**config.mk**
```make
export PLATFORM = ihp-sg13g2
export DESIGN_NAME = tile_scheduler_flat
export DESIGN_NICKNAME = d
export VERILOG_FILES = /design/src/rtl/tile_scheduler_pkg.sv /design/src/rtl/tile_scheduler_if.sv /design/src/rtl/tile_scheduler_addr_gen.sv /design/src/rtl/tile_scheduler.sv /design/src/flat_wrapper.sv
export SDC_FILE = /design/constraint.sdc
export NUM_CORES = 1
export LEC_CHECK = 0
export BUFFER_PORTS_ARGS = -buffer_cell sg13g2_buf_2
export CELL_PAD_IN_SITES_DETAIL_PLACEMENT = 1
export CELL_PAD_IN_SITES_GLOBAL_PLACEMENT = 1
export CORE_AREA = 25 25 279 282
export CTS_BUF_LIST = sg13g2_buf_8
export CTS_CLUSTER_SIZE = 5
export DETAILED_ROUTE_END_ITERATION = 8
export DIE_AREA = 0 0 304 307
export PLACE_DENSITY_LB_ADDON = 0.12
export SYNTH_ARGS = -nofsm -noshare
export SYNTH_HDL_FRONTEND = slang
export SYNTH_SLANG_ARGS = --single-unit
export TNS_END_PERCENT = 30
```
**constraint.sdc**
```tcl
create_clock -name clk -period 3.8 [get_ports clk]
set_clock_uncertainty 0.15 [all_clocks]
set_input_delay 0.76 -clock clk [delete_from_list [all_inputs] [get_ports clk]]
set_output_delay 0.76 -clock clk [all_outputs]
set_load 0.01 [all_outputs]
```
**src/rtl/tile_scheduler_pkg.sv**
```systemverilog
// tile_scheduler shared types and defaults.
// State encodings and default widths for the GEMM tile sequencer.
package tile_scheduler_pkg;

  localparam int DEF_ADDR_W = 16;
  localparam int DEF_DIM_W  = 16;
  localparam int DEF_CNT_W  = 32;

  typedef enum logic [1:0] {
    TS_IDLE  = 2'd0,
    TS_ISSUE = 2'd1,
    TS_WAIT  = 2'd2,
    TS_DONE  = 2'd3
  } ts_state_e;

endpackage

```
**src/rtl/tile_scheduler_if.sv**
```systemverilog
// Tile request channel between the scheduler and the array controller.
// master = scheduler, slave = array controller.
interface tile_scheduler_if
  import tile_scheduler_pkg::*;
#(
  parameter int ADDR_W = DEF_ADDR_W
) ();

  logic              tile_req_valid;
  logic              tile_req_ready;
  logic [ADDR_W-1:0] tile_w_addr;
  logic [ADDR_W-1:0] tile_x_addr;
  logic [ADDR_W-1:0] tile_y_addr;
  logic              tile_acc_clear;
  logic              tile_writeback;
  logic              tile_done;

  modport master (
    output tile_req_valid,
    input  tile_req_ready,
    output tile_w_addr,
    output tile_x_addr,
    output tile_y_addr,
    output tile_acc_clear,
    output tile_writeback,
    input  tile_done
  );

  modport slave (
    input  tile_req_valid,
    output tile_req_ready,
    input  tile_w_addr,
    input  tile_x_addr,
    input  tile_y_addr,
    input  tile_acc_clear,
    input  tile_writeback,
    output tile_done
  );

endinterface

```
**src/rtl/tile_scheduler_addr_gen.sv**
```systemverilog
// Running-pointer address generator for the tile walk.
// Adders only; strobes come from the scheduler FSM.
module tile_addr_gen
  import tile_scheduler_pkg::*;
#(
  parameter int ADDR_W = DEF_ADDR_W
) (
  input  logic              clk,
  input  logic              rst_n,
  input  logic              load,
  input  logic [ADDR_W-1:0] w_base,
  input  logic [ADDR_W-1:0] w_stride,
  input  logic [ADDR_W-1:0] x_base,
  input  logic [ADDR_W-1:0] x_stride,
  input  logic [ADDR_W-1:0] y_base,
  input  logic [ADDR_W-1:0] y_stride,
  input  logic              step,
  input  logic              k_wrap,
  input  logic              n_wrap,
  output logic [ADDR_W-1:0] w_addr,
  output logic [ADDR_W-1:0] x_addr,
  output logic [ADDR_W-1:0] y_addr
);

  logic [ADDR_W-1:0] w_base_q;
  logic [ADDR_W-1:0] w_stride_q;
  logic [ADDR_W-1:0] x_stride_q;
  logic [ADDR_W-1:0] y_stride_q;
  logic [ADDR_W-1:0] row_q;
  logic [ADDR_W-1:0] x_nxt;
  logic              m_wrap;

  assign x_nxt  = x_addr + x_stride_q;
  assign m_wrap = k_wrap & n_wrap;

  always_ff @(posedge clk or negedge rst_n) begin
    if (!rst_n) begin
      w_base_q   <= '0;
      w_stride_q <= '0;
      x_stride_q <= '0;
      y_stride_q <= '0;
      row_q      <= '0;
      w_addr     <= '0;
      x_addr     <= '0;
      y_addr     <= '0;
    end else if (load) begin
      w_base_q   <= w_base;
      w_stride_q <= w_stride;
      x_stride_q <= x_stride;
      y_stride_q <= y_stride;
      row_q      <= x_base;
      w_addr     <= w_base;
      x_addr     <= x_base;
      y_addr     <= y_base;
    end else if (step) begin
      w_addr <= m_wrap ? w_base_q
                       : w_addr + w_stride_q;
      // x rewinds per n; a new m row starts
      // right after the last x of the old one
      x_addr <= (k_wrap && !n_wrap) ? row_q
                                    : x_nxt;
      if (m_wrap)
        row_q <= x_nxt;
      if (k_wrap)
        y_addr <= y_addr + y_stride_q;
    end
  end

endmodule

```
**src/rtl/tile_scheduler.sv**
```systemverilog
// GEMM tile sequencer: walks M x N x K tiles (m, n, k order)
// and issues one request per tile to the array controller.
module tile_scheduler
  import tile_scheduler_pkg::*;
#(
  parameter int ADDR_W = DEF_ADDR_W,
  parameter int DIM_W  = DEF_DIM_W,
  parameter int CNT_W  = DEF_CNT_W
) (
  input  logic              clk,
  input  logic              rst_n,
  input  logic              ap_start,
  input  logic [DIM_W-1:0]  cfg_m_tiles,
  input  logic [DIM_W-1:0]  cfg_n_tiles,
  input  logic [DIM_W-1:0]  cfg_k_tiles,
  input  logic [ADDR_W-1:0] cfg_w_base,
  input  logic [ADDR_W-1:0] cfg_w_stride,
  input  logic [ADDR_W-1:0] cfg_x_base,
  input  logic [ADDR_W-1:0] cfg_x_stride,
  input  logic [ADDR_W-1:0] cfg_y_base,
  input  logic [ADDR_W-1:0] cfg_y_stride,
  output logic              ap_idle,
  output logic              ap_done,
  tile_scheduler_if.master  tile,
  output logic [CNT_W-1:0]  tiles_done_cnt,
  output logic [1:0]        state_dbg
);

  localparam logic [DIM_W-1:0] ONE = DIM_W'(1);
  localparam logic [DIM_W-1:0] TWO = DIM_W'(2);

  ts_state_e        state;
  ts_state_e        state_nx;
  ts_state_e        state_q;
  logic [DIM_W-1:0] m_num;
  logic [DIM_W-1:0] n_num;
  logic [DIM_W-1:0] k_num;
  logic [DIM_W-1:0] m_idx;
  logic [DIM_W-1:0] n_idx;
  logic [DIM_W-1:0] k_idx;
  logic             start;
  logic             zero_cfg;
  logic             hs;
  logic             fire;
  logic             last_k;
  logic             last_n;
  logic             last_m;
  logic             last_tile;
  logic             idle_d;
  logic             valid_d;
  logic             done_d;

  assign start    = (state == TS_IDLE) && ap_start;
  assign zero_cfg = (cfg_m_tiles == '0) ||
                    (cfg_n_tiles == '0) ||
                    (cfg_k_tiles == '0);
  assign hs       = tile.tile_req_valid &&
                    tile.tile_req_ready;
  assign fire     = (state == TS_WAIT) && tile.tile_done;

  assign last_k    = k_idx == k_num - ONE;
  assign last_n    = n_idx == n_num - ONE;
  assign last_m    = m_idx == m_num - ONE;
  assign last_tile = last_k && last_n && last_m;

  assign state_dbg = state_q;

  always_ff @(posedge clk or negedge rst_n) begin
    if (!rst_n)
      state <= TS_IDLE;
    else
      state <= state_nx;
  end

  always_comb begin
    state_nx = state;
    unique case (1'b1)
      state == TS_IDLE:
        if (ap_start)
          state_nx = zero_cfg ? TS_DONE : TS_ISSUE;
      state == TS_ISSUE:
        if (hs)
          state_nx = TS_WAIT;
      state == TS_WAIT:
        if (tile.tile_done)
          state_nx = last_tile ? TS_DONE : TS_ISSUE;
      state == TS_DONE:
        if (!ap_start)
          state_nx = TS_IDLE;
    endcase
  end

  // status outputs lag the state by one register stage;
  // valid alone drops on the accepting edge
  always_comb begin
    idle_d  = state == TS_IDLE;
    valid_d = (state == TS_ISSUE) && !hs;
    done_d  = (state == TS_DONE) &&
              (state_q != TS_DONE);
  end

  always_ff @(posedge clk or negedge rst_n) begin
    if (!rst_n) begin
      ap_idle             <= 1'b1;
      ap_done             <= 1'b0;
      tile.tile_req_valid <= 1'b0;
      state_q             <= TS_IDLE;
    end else begin
      ap_idle             <= idle_d;
      ap_done             <= done_d;
      tile.tile_req_valid <= valid_d;
      state_q             <= state;
    end
  end

  always_ff @(posedge clk or negedge rst_n) begin
    if (!rst_n) begin
      m_num               <= '0;
      n_num               <= '0;
      k_num               <= '0;
      m_idx               <= '0;
      n_idx               <= '0;
      k_idx               <= '0;
      tiles_done_cnt      <= '0;
      tile.tile_acc_clear <= 1'b0;
      tile.tile_writeback <= 1'b0;
    end else if (start) begin
      m_num               <= cfg_m_tiles;
      n_num               <= cfg_n_tiles;
      k_num               <= cfg_k_tiles;
      m_idx               <= '0;
      n_idx               <= '0;
      k_idx               <= '0;
      tiles_done_cnt      <= '0;
      tile.tile_acc_clear <= 1'b1;
      tile.tile_writeback <= cfg_k_tiles == ONE;
    end else if (fire) begin
      tiles_done_cnt <= tiles_done_cnt + CNT_W'(1);
      k_idx <= last_k ? '0 : k_idx + ONE;
      if (last_k)
        n_idx <= last_n ? '0 : n_idx + ONE;
      if (last_k && last_n)
        m_idx <= last_m ? '0 : m_idx + ONE;
      tile.tile_acc_clear <= last_k;
      tile.tile_writeback <= last_k ? (k_num == ONE)
                                    : (k_idx == k_num - TWO);
    end
  end

  tile_addr_gen #(
    .ADDR_W (ADDR_W)
  ) u_addr_gen (
    .clk      (clk),
    .rst_n    (rst_n),
    .load     (start),
    .w_base   (cfg_w_base),
    .w_stride (cfg_w_stride),
    .x_base   (cfg_x_base),
    .x_stride (cfg_x_stride),
    .y_base   (cfg_y_base),
    .y_stride (cfg_y_stride),
    .step     (fire),
    .k_wrap   (last_k),
    .n_wrap   (last_n),
    .w_addr   (tile.tile_w_addr),
    .x_addr   (tile.tile_x_addr),
    .y_addr   (tile.tile_y_addr)
  );

endmodule

```
**src/flat_wrapper.sv**
```systemverilog
// flat-port wrapper written by rule: the top's interface ports become plain ports
module tile_scheduler_flat import tile_scheduler_pkg::*;
#(
  parameter int ADDR_W = DEF_ADDR_W,
  parameter int DIM_W  = DEF_DIM_W,
  parameter int CNT_W  = DEF_CNT_W
)
  (clk, rst_n, ap_start, cfg_m_tiles, cfg_n_tiles, cfg_k_tiles, cfg_w_base, cfg_w_stride, cfg_x_base, cfg_x_stride, cfg_y_base, cfg_y_stride, ap_idle, ap_done, tiles_done_cnt, state_dbg, tile_tile_req_valid, tile_tile_req_ready, tile_tile_w_addr, tile_tile_x_addr, tile_tile_y_addr, tile_tile_acc_clear, tile_tile_writeback, tile_tile_done);
  tile_scheduler_if #(.ADDR_W(ADDR_W)) tile_i ();
  input  logic clk;
  input  logic rst_n;
  input  logic ap_start;
  input  logic [DIM_W-1:0] cfg_m_tiles;
  input  logic [DIM_W-1:0] cfg_n_tiles;
  input  logic [DIM_W-1:0] cfg_k_tiles;
  input  logic [ADDR_W-1:0] cfg_w_base;
  input  logic [ADDR_W-1:0] cfg_w_stride;
  input  logic [ADDR_W-1:0] cfg_x_base;
  input  logic [ADDR_W-1:0] cfg_x_stride;
  input  logic [ADDR_W-1:0] cfg_y_base;
  input  logic [ADDR_W-1:0] cfg_y_stride;
  output logic ap_idle;
  output logic ap_done;
  output logic [CNT_W-1:0] tiles_done_cnt;
  output logic [1:0] state_dbg;
  output wire logic [$bits(tile_i.tile_req_valid)-1:0] tile_tile_req_valid;
  input wire logic [$bits(tile_i.tile_req_ready)-1:0] tile_tile_req_ready;
  output wire logic [$bits(tile_i.tile_w_addr)-1:0] tile_tile_w_addr;
  output wire logic [$bits(tile_i.tile_x_addr)-1:0] tile_tile_x_addr;
  output wire logic [$bits(tile_i.tile_y_addr)-1:0] tile_tile_y_addr;
  output wire logic [$bits(tile_i.tile_acc_clear)-1:0] tile_tile_acc_clear;
  output wire logic [$bits(tile_i.tile_writeback)-1:0] tile_tile_writeback;
  input wire logic [$bits(tile_i.tile_done)-1:0] tile_tile_done;
  assign tile_tile_req_valid = tile_i.tile_req_valid;
  assign tile_i.tile_req_ready = tile_tile_req_ready;
  assign tile_tile_w_addr = tile_i.tile_w_addr;
  assign tile_tile_x_addr = tile_i.tile_x_addr;
  assign tile_tile_y_addr = tile_i.tile_y_addr;
  assign tile_tile_acc_clear = tile_i.tile_acc_clear;
  assign tile_tile_writeback = tile_i.tile_writeback;
  assign tile_i.tile_done = tile_tile_done;
  tile_scheduler #(.ADDR_W(ADDR_W), .DIM_W(DIM_W), .CNT_W(CNT_W)) u_core (.clk(clk), .rst_n(rst_n), .ap_start(ap_start), .cfg_m_tiles(cfg_m_tiles), .cfg_n_tiles(cfg_n_tiles), .cfg_k_tiles(cfg_k_tiles), .cfg_w_base(cfg_w_base), .cfg_w_stride(cfg_w_stride), .cfg_x_base(cfg_x_base), .cfg_x_stride(cfg_x_stride), .cfg_y_base(cfg_y_base), .cfg_y_stride(cfg_y_stride), .ap_idle(ap_idle), .ap_done(ap_done), .tile(tile_i), .tiles_done_cnt(tiles_done_cnt), .state_dbg(state_dbg));
endmodule
```
== Word-level counts from Yosys, hierarchy flattened ==
Cells that the tools add are included.
Word-level totals
  flip-flop bits (word level): 265
  output and inout bits: 87
  logic and storage cells: 109
  input bits: 149
Operators by class
  $add $sub $neg: 11
  reductions and logical operators: 24
  bitwise logic cells: 1
  mux-type cells: 37
  eq/ne operators: 14
Operators with widths (count)
  two-way mux 16 bit: 23
  equality test 16 bit: 4
  two-way mux 32 bit: 2
  adder 16 x 1 -> 16 bit (second input constant): 3
  adder 16 bit: 3
  logical NOT 16 bit: 3
  subtractor 16 x 1 -> 16 bit (second input constant): 3
  adder 32 x 1 -> 32 bit (second input constant): 1
  equality test 16 x 1 -> 1 bit (second input constant): 2
  subtractor 16 x 2 -> 16 bit (second input constant): 1
  two-way mux 2 bit: 6
  logical AND 1 bit: 8
  inequality test 2 bit (second input constant): 4
  case mux 2 bit (4 select lines): 1
  nonzero test 2 bit: 4
  AND reduction 2 bit: 3
  two-way mux 1 bit: 5
  equality test 2 bit (second input constant): 2
  AND reduction 4 bit: 1
  equality test 2 x 1 -> 1 bit (second input constant): 1
  logical NOT 1 bit: 2
  logical NOT 2 bit: 1
  logical OR 1 bit: 2
  inequality test 2 x 1 -> 1 bit (second input constant): 1
  AND 1 bit: 1

== Logic depth before layout (Yosys ltp) ==
Gate-level depths: netlist of the first run.
  depth in word-level cells: 7
  depth in mapped cells: 19
  gate-level depth less buffers: 12

== Hierarchy ==
Synthesis of the first run repeated with hierarchy kept, for this count alone.
Second synthesis, totals
  cell total of the unflattened synthesis: 1892
  area total of the unflattened synthesis: 29866.7 sq um
Modules (own cells, without submodules)
  tile_scheduler: seq. area each 6711.5 sq um, cells an instance 1005, times used 1, area an instance 16027.7 sq um
  tile_addr_gen: seq. area each 6270.6 sq um, cells an instance 887, times used 1, area an instance 13839.0 sq um

== Worst setup path before layout of the first run ==
No wires, ideal clock.
  path kind: input-to-reg
  start: input tile_tile_done
  end: register u_core.tiles_done_cnt[24]
  library setup time: 0.124 ns
  data arrival time: 2.690 ns
  cell stages on the path: 16
  required time: 3.526 ns
  setup slack: 0.837 ns
  buffers on the path: 4
  cell sequence: nand3b_1 > buf_1 > nor4_2 > nand4_1 > nor4_2 > nand4_1 > buf_1 > nor2_1 > and4_1 > buf_2 > and3_1 > buf_1 > and4_1 > and2_1 > xnor2_1 > nor2_1
On the way
  cells in the longest elaborated chain, start to end: 2
Ends and longest elaborated chain
  from (decl): line flat_wrapper.sv:33  | input wire logic [$bits(tile_i.tile_done)-1:0] tile_tile_done;
  logical AND 1 bit: line tile_scheduler.sv:59  | assign fire = (state == TS_WAIT) && tile.tile_done;
  nonzero test 2 bit (no source line)
  to (signal assigned): line tile_scheduler.sv:138  | tiles_done_cnt <= tiles_done_cnt + CNT_W'(1);
  to (decl): line tile_scheduler.sv:25  | output logic [CNT_W-1:0] tiles_done_cnt,
Every way passes these cells.
A chain may end at the register's enable or synchronous reset.

== Final worst setup path of the first run ==
  start: register u_core.k_num[7]
  end: register u_core.n_idx[15]
On the way
  cells in the longest elaborated chain, start to end: 4
Ends and longest elaborated chain
  from (decl): line tile_scheduler.sv:37  | logic [DIM_W-1:0] k_num;
  from (signal assigned): line tile_scheduler.sv:130  | k_num <= cfg_k_tiles;
  subtractor 16 x 1 -> 16 bit: line tile_scheduler.sv:61  | assign last_k = k_idx == k_num - ONE;
  equality test 16 bit: line tile_scheduler.sv:61
  nonzero test 2 bit (no source line)
  AND reduction 2 bit (no source line)
  to (signal assigned): line tile_scheduler.sv:141  | n_idx <= last_n ? '0 : n_idx + ONE;
  to (decl): line tile_scheduler.sv:39  | logic [DIM_W-1:0] n_idx;
Every way passes these cells.

==> results of run 1 <==
## cells by family after synthesis
group                     Yosys count
AOI/OAI and AO/OA                 370
buffers and inverters             314
and+or+nand+nor                   675
DFF                               265
xor gates and xnor gates          163
muxes                             118
## worst paths after layout
kind / end / slack [ps] / cells past startpoint
min: u_core.ap_done / 120 / 1
min in group asynchronous: u_core.m_num[6] / 580 / 1
max in group asynchronous: u_core.u_addr_gen.y_addr[1] / 2000 / 5
min reg2reg: u_core.ap_done / 120 / 1
max: u_core.n_idx[15] / 670 / 13
max reg2reg: u_core.n_idx[15] / 670 / 13
## cell type report
cell class / instances / area (um^2) / area share
Clock buffer: 65 / 1533 / 0.04747
Inverter: 80 / 435.5 / 0.01348
Multi-Input combinational cell: 1326 / 14180 / 0.4391
Sequential cell: 265 / 12980 / 0.4019
Timing Repair Buffer: 376 / 3164 / 0.09797
## power by group through the flow
stage / registers, uW / clock network [uW] / logic (uW)
finish: 5950 / 2080 / 4430
global route: 6090 / 2220 / 4950
CTS: 5960 / 2100 / 4450
detailed placement: 5990 / 0 / 4410
global placement: 5960 / 0 / 4270
floorplan: 5480 / 0 / 3760
## cell usage after synthesis
cell type	n	area, um^2
a221oi_1	18	261.3
o21ai_1	195	1769
a22oi_1	45	488.2
inv_1	80	435.5
nor2_1	151	1096
nand4_1	35	381.0
dfrbpq_1	265	12980
xor2_1	59	856.4
nor3_2	3	48.99
buf_2	15	136.1
and3_1	10	127.0
mux2_1	118	2141
or3_1	7	88.91
nand2_1	169	1227
nor3_1	48	435.5
nand3b_1	26	330.2
nor2b_1	21	190.5
nor4_2	6	130.6
a21oi_1	73	662.3
buf_4	10	145.2
a21o_1	39	495.3
and3_2	1	12.70
nor2_2	1	10.89
xnor2_1	104	1510
or2_1	23	208.7
buf_1	209	1517
or4_1	5	72.58
and4_1	6	87.09
nor4_1	40	435.5
nand2b_1	23	208.7
nand3_1	60	544.3
and2_1	40	362.9
## sequential cells by signal (all words and copies together), names as in the netlist
register,count
u_core.u_addr_gen.w_base_q,16
u_core.u_addr_gen.w_addr,16
u_core.ap_done,1
u_core.m_num,16
u_core.ap_idle,1
u_core.state_dbg,2
u_core.n_num,16
u_core.k_idx,16
u_core.tile.tile_writeback,1
u_core.tiles_done_cnt,32
u_core.tile.tile_acc_clear,1
u_core.u_addr_gen.row_q,16
u_core.n_idx,16
u_core.u_addr_gen.y_stride_q,16
u_core.k_num,16
u_core.tile.tile_req_valid,1
u_core.u_addr_gen.y_addr,16
u_core.u_addr_gen.x_addr,16
u_core.state,2
u_core.u_addr_gen.w_stride_q,16
u_core.u_addr_gen.x_stride_q,16
u_core.m_idx,16
## per-stage QoR
stage,hold WS (ps),power [uW]
after detailed placement,109.7,10400
after floorplan,42.21,9243
after global placement,111.0,10230
after global routing,140.2,13250
final,124.8,12460
after CTS,124.2,12510
## routing by layer
metal   routed length [um]  up-vias  part of all wire  global-route usage
Metal5                   0        -                 0                   0
Metal4                 972        0             0.014           0.0006427
Metal3               31610      165              0.46              0.1564
Metal2               35590     6364              0.52              0.2240
Metal1                   -     7060                 -                   -
## worst max-delay path, delay by kind of cell (launching register included)
| kind | cells | cell delay (ps) |
|---|---|---|
| buffers and inverters | 1 | 140 |
| flip-flops | 1 | 210 |
| AND/OR/NAND/NOR | 9 | 1960 |
| multiplexers | 1 | 150 |
| AO/OA/AOI/OAI | 2 | 400 |
==> impl_results.md, run 1 <==
- Status: finished clean
- RSZ-0062 raised after global routing: no
- Yosys reg bits: 265
- Dpl cells: 2047
- DP HPWL: 54.38 mm
- Core ar.: 64190 um^2
- Syn Inst Count: between 1500 and 2000
- Drt drc: 0
- Placed cell areas: slightly above 30000 um^2
- Clk sink count: around 270
- Inserted Clock Buffers: 62
- Xor and xnor area share after synthesis: 0.08048
- Share of cells above drive strength 1: 0.1496
- Area Growth Syn to Fin: 9.862%
- CTS tree: built
- Largest family of logic cells by synthesized area: simple AND/OR/NAND/NOR gates
- Syn_area_per_cell: 15.43 um^2
- Max-fanout violation count: 0
- Initial Util: 0.4580
- Post-route cell area: 32300 um^2
- Worst hold path type: register to register
- Req. time, crit path: 3840 ps
- Period utilization: 0.8235
- Power per Cell Area: 385.9 nW/um^2
- Synth Cell Area: slightly below 30000 um^2
- Crit path capture type: register
- Clock-pin slew on the worst setup and hold paths: roughly 30 ps
- Initial antenna violation count: 0
- Die Y-Extent: approximately 310 um
- Vias: ~14000
- Setup CP Type: register to register
- CTS H-tree lvls: 3
- Vias in the first global route: 14666
- Worst path cell trace: buf_1 > or4_1 > nor3_2 > nand3_1 > or2_1 > a221oi_1 > nand4_1 > o21ai_1 > nand4_1 > nor4_2 > and4_1 > nand3_1 > mux2_1
- Final Hold Fails: 0
- Switching part of the total power: 0.3200
- TritonRoute pass-1 iters: 5
- Commonest cells after routing, fill and taps aside: 265 x dfrbpq_1, 240 x buf_2, 195 x o21ai_1, 169 x nand2_1, 151 x nor2_1
- DR iter-0 viols: just over 600
- Die area: around 93000 um^2
- Global Route Usage Sum: 0.09357
- Antenna diodes: 0
- Global route total overflow: 0
- Setup violations, final: 0
- Setup TNS: 0 ps
- Fmax achieved: 319.6 MHz
- Leak Pwr: 1.973 uW
- Vias per cell: 6.434
- Fill count: 4353
- Commonest non-fill, non-tap cell in the layout: dfrbpq_1
- Slew Viols, Final: 0
- Clk network pwr share: 0.167
- Worst rel slew slack: 0.7890
- Clock tree root driver cell: buf_8
- Critical Path Source Type: register
- Io pins: 236
- Mapped Nets: 2054
- Simple-gate share of the synthesized area: 0.2040
- Slowest stage delay, CP: 350 ps
- Worst slew pin tran: 529.0 ps
- Sequential power share: 0.478
- Critical path fanouts, max: 7
- Int Pwr: 8473 uW
- Yosys cell types: 32
- PortBufs: 235
- Largest net degree at the start of global routing: 9
- Final Wtd Congestion: ~0.56
- Post-cts sizing count: 0
- Final setup margin: approximately 670 ps
- Arrival time at the worst endpoint: 3170 ps
- Slowest-stage cell, CP: nor4_2
- Worst skew pair latency: 300 ps
- Post-synthesis mux area share: 0.07283
- Nets: 2260
- Global-route wire length before repair: 103.9 mm
- FP Rows: 67
- Worst slack, placed: about 500 ps
- Count of hold-fix buffers inserted at cts: 0
- Worst-case clock buffer depth: 3
- MaxCap Viol Count: 0
- Post-route ant nets: 0
- Die X: 304 um
- Seq/Total Area, Yosys: 0.4416
- Peak supply drop: 7.672 mV
- WL/cell: 32.28 um
- Post-synthesis compound-gate area fraction: 0.1250
- Sw Pwr: around 4000 uW
- Tapcell count: 0
- CP startpoint: u_core.k_num[7]
- Final Non-Filler Cells: ~2100
- Routed wire length: 68.18 mm
- Syn. warnings: 1
- Tmin final: 3129 ps
- Layout Utilization: 0.5032
- RR Startpoint: u_core.k_num[7]
- Gate power share: 0.355
- Worst hold start: u_core.state_dbg[0]
- Setup repair bufs after CTS: 0
Power figures use the tool's default switching activity.
==> run 2, diff against run 1 <==
--- a/config.mk
+++ b/config.mk
@@ -8,11 +8,11 @@
 export BUFFER_PORTS_ARGS = -buffer_cell sg13g2_buf_2
 export CELL_PAD_IN_SITES_DETAIL_PLACEMENT = 1
 export CELL_PAD_IN_SITES_GLOBAL_PLACEMENT = 1
-export CORE_AREA = 25 25 279 282
+export CORE_AREA = 25 25 288 291
 export CTS_BUF_LIST = sg13g2_buf_8
 export CTS_CLUSTER_SIZE = 5
 export DETAILED_ROUTE_END_ITERATION = 8
-export DIE_AREA = 0 0 304 307
+export DIE_AREA = 0 0 313 316
 export PLACE_DENSITY_LB_ADDON = 0.12
 export SYNTH_ARGS = -nofsm -noshare
 export SYNTH_HDL_FRONTEND = slang
==> constraint.sdc (replaced) <==
create_clock -name clk -period 2.6 [get_ports clk]
set_clock_uncertainty 0.15 [all_clocks]
set_input_delay 0.52 -clock clk [delete_from_list [all_inputs] [get_ports clk]]
set_output_delay 0.52 -clock clk [all_outputs]
set_load 0.01 [all_outputs]
==> run 2 against run 1 <==
Final cell count rose by 5.3%; non-clock buffer count rose by 112; worst hold slack got worse by 10 ps; critical path type unchanged; worst setup slack got worse by 660 ps.
==> impl_results.md, run 2 (synthesis results as in run 1) <==
- Antenna diodes: 0
- Worst skew pair latency: 320 ps
- Drt drc: 0
- Peak supply drop: 14.63 mV
- DP HPWL: 57.09 mm
- Metal2 wire length: 37.71 mm
- CTS tree: built
- Power Total: 18590 uW
- Clk sink count: 265
- Worst hold path type: register to register
- Setup TNS: 0 ps
- Worst rel slew slack: 0.7632
- Clock-pin slew on the worst setup and hold paths: 30 ps
- TritonRoute pass-1 iters: 4
- R2R setup slack: 9 ps
- Worst hold start: u_core.state_dbg[0]
- Inserted Clock Buffers: 62
- Vias in the first global route: 15116
- Tapcell count: 0
- MaxCap Viol Count: 0
- Post-route ant nets: 0
- Worst slew pin tran: 593.8 ps
- Die X: 313 um
- Nets: 2372
- Initial antenna violation count: 0
- Status: finished clean
- Global route total overflow: 0
- Number of flip-flops in the largest register: 32
- Crit path capture type: register
- Metal3 wire length: 33.13 mm
- Io pins: 236
- Slew Viols, Final: 0
- Leak Pwr: 2.168 uW
- Period utilization: 0.9966
- Share of cells above drive strength 1: 0.1718
- Die area: 98910 um^2
- Metal4 wire length: 857 um
- Critical path fanouts, max: 7
- Commonest cells after routing, fill and taps aside: 266 x buf_2, 263 x dfrbpq_1, 202 x buf_1, 195 x o21ai_1, 168 x nand2_1
- Initial Util: 0.4293
- CTS H-tree lvls: 3
- Reg2Reg Depth: 19
- Top reg by flops: u_core.tiles_done_cnt
- RR Startpoint: u_core.k_num[6]
- Critical Path Source Type: register
- Max-fanout violation count: 0
- FP Rows: 69
- Worst slack, placed: -123.8 ps
- WL/cell: 32.24 um
- RSZ-0062 raised after global routing: yes
- Hold Crit Depth: 1
- Core ar.: 68480 um^2
- DR iter-0 viols: 645
- Arrival time at the worst endpoint: roughly 2600 ps
- Clock tree root driver cell: buf_8
- Largest net degree at the start of global routing: 9
- Die Y-Extent: ~320 um
- PortBufs: 235
- Vias per cell: 6.299
- Power per Cell Area: between 500 and 600 nW/um^2
- Post-route cell area: 33480 um^2
- Vias: roughly 14000
- Final Hold Fails: 0
- Setup CP Type: register to register
- Layout Utilization: 0.4889
- Placed cell areas: ~31000 um^2
- Fill count: about 4700
- Req. time, crit path: between 2000 and 3000 ps
- Global-route wire length before repair: approximately 110 mm
- Reg2Reg Capture Point: u_core.n_idx[13]
- Final setup margin: 8.906 ps
- Final Wtd Congestion: 0.5460
- Tmin final: 2591 ps
- Commonest non-fill, non-tap cell in the layout: buf_2
- Area Growth Syn to Fin: 13.87%
- Worst-case clock buffer depth: 3
- Fmax achieved: about 390 MHz
- Global Route Usage Sum: 0.09377
- Hold Crit Endpoint: u_core.ap_done
- Count of hold-fix buffers inserted at cts: 0
- Setup violations, final: 0
- Routed wire length: 71.69 mm
[run 2: cell types whose count changed in the layout (fill, tap and decap cells not counted), sizes merged]
| cell | delta |
|---|---|
| buf | +112 |
[run 2: layout make-up]
type / instances / area (um^2) / share of cell area
inverters: 80 / 435.5 / 0.01301
repair buffers: 488 / 4224 / 0.1262
flip-flops and latches: 265 / 12990 / 0.3879
multi-input cells: 1326 / 14300 / 0.4271
clock buffers: 65 / 1533 / 0.04580
[run 2: power by group]
group / switching (uW) / internal, uW
logic: 3710 / 3240
registers: 1060 / 7540
clock network: 1210 / 1830
[run 2: metal layers]
metal / track usage / up-vias / part of all wire
Metal1: - / 7301 / -
Metal2: 0.2273 / 6561 / 0.53
Metal3: 0.1545 / 148 / 0.46
Metal4: 0.0007388 / 0 / 0.012
Metal5: 0 / - / 0
[run 2: stage by stage]
step / std cells / hold WS (ps)
floorplan: 1905 / 42.21
global placement: 2130 / 103.3
detailed placement: 2130 / 107.4
CTS: 2202 / 119.0
global route: 2224 / 137.5
finish: 2224 / 114.3
[run 2: worst max path at each step]
stage,startpoint,to,slack [ps],cells after the start
CTS,u_core.k_num[7],u_core.n_idx[9],0.1,14
global placement,u_core.k_num[2],u_core.n_idx[12],-70,15
global route,u_core.k_num[6],u_core.n_idx[13],-180,19
detailed placement,u_core.k_num[6],u_core.n_idx[14],-120,16
floorplan,tile_tile_done,u_core.tiles_done_cnt[24],-40,16
finish,u_core.k_num[6],u_core.n_idx[13],9,19
[run 2: timing repair]
item / 4_1_cts / 5_1_grt
hold endpoints to repair: 0 / 0
setup buffers: 7 / 22
resized for setup: 0 / 44
pin swaps: 5 / 26
endpoints found under the setup margin: 9 / 79
[run 2: worst max-delay path, cell delays in order, from the launching register on]
cell      delay (ps)
dfrbpq_1         180
buf_4            110
xnor2_1          150
buf_1            110
nand3_1           90
nand2_1           80
nand4_1          180
nor2_1           100
nand4_1          160
buf_4            130
o21ai_1           90
buf_2            100
nand4_1          120
buf_4            120
nor4_2           110
and4_1           220
buf_1             80
buf_1             70
xnor2_1           60
nor2_1            60
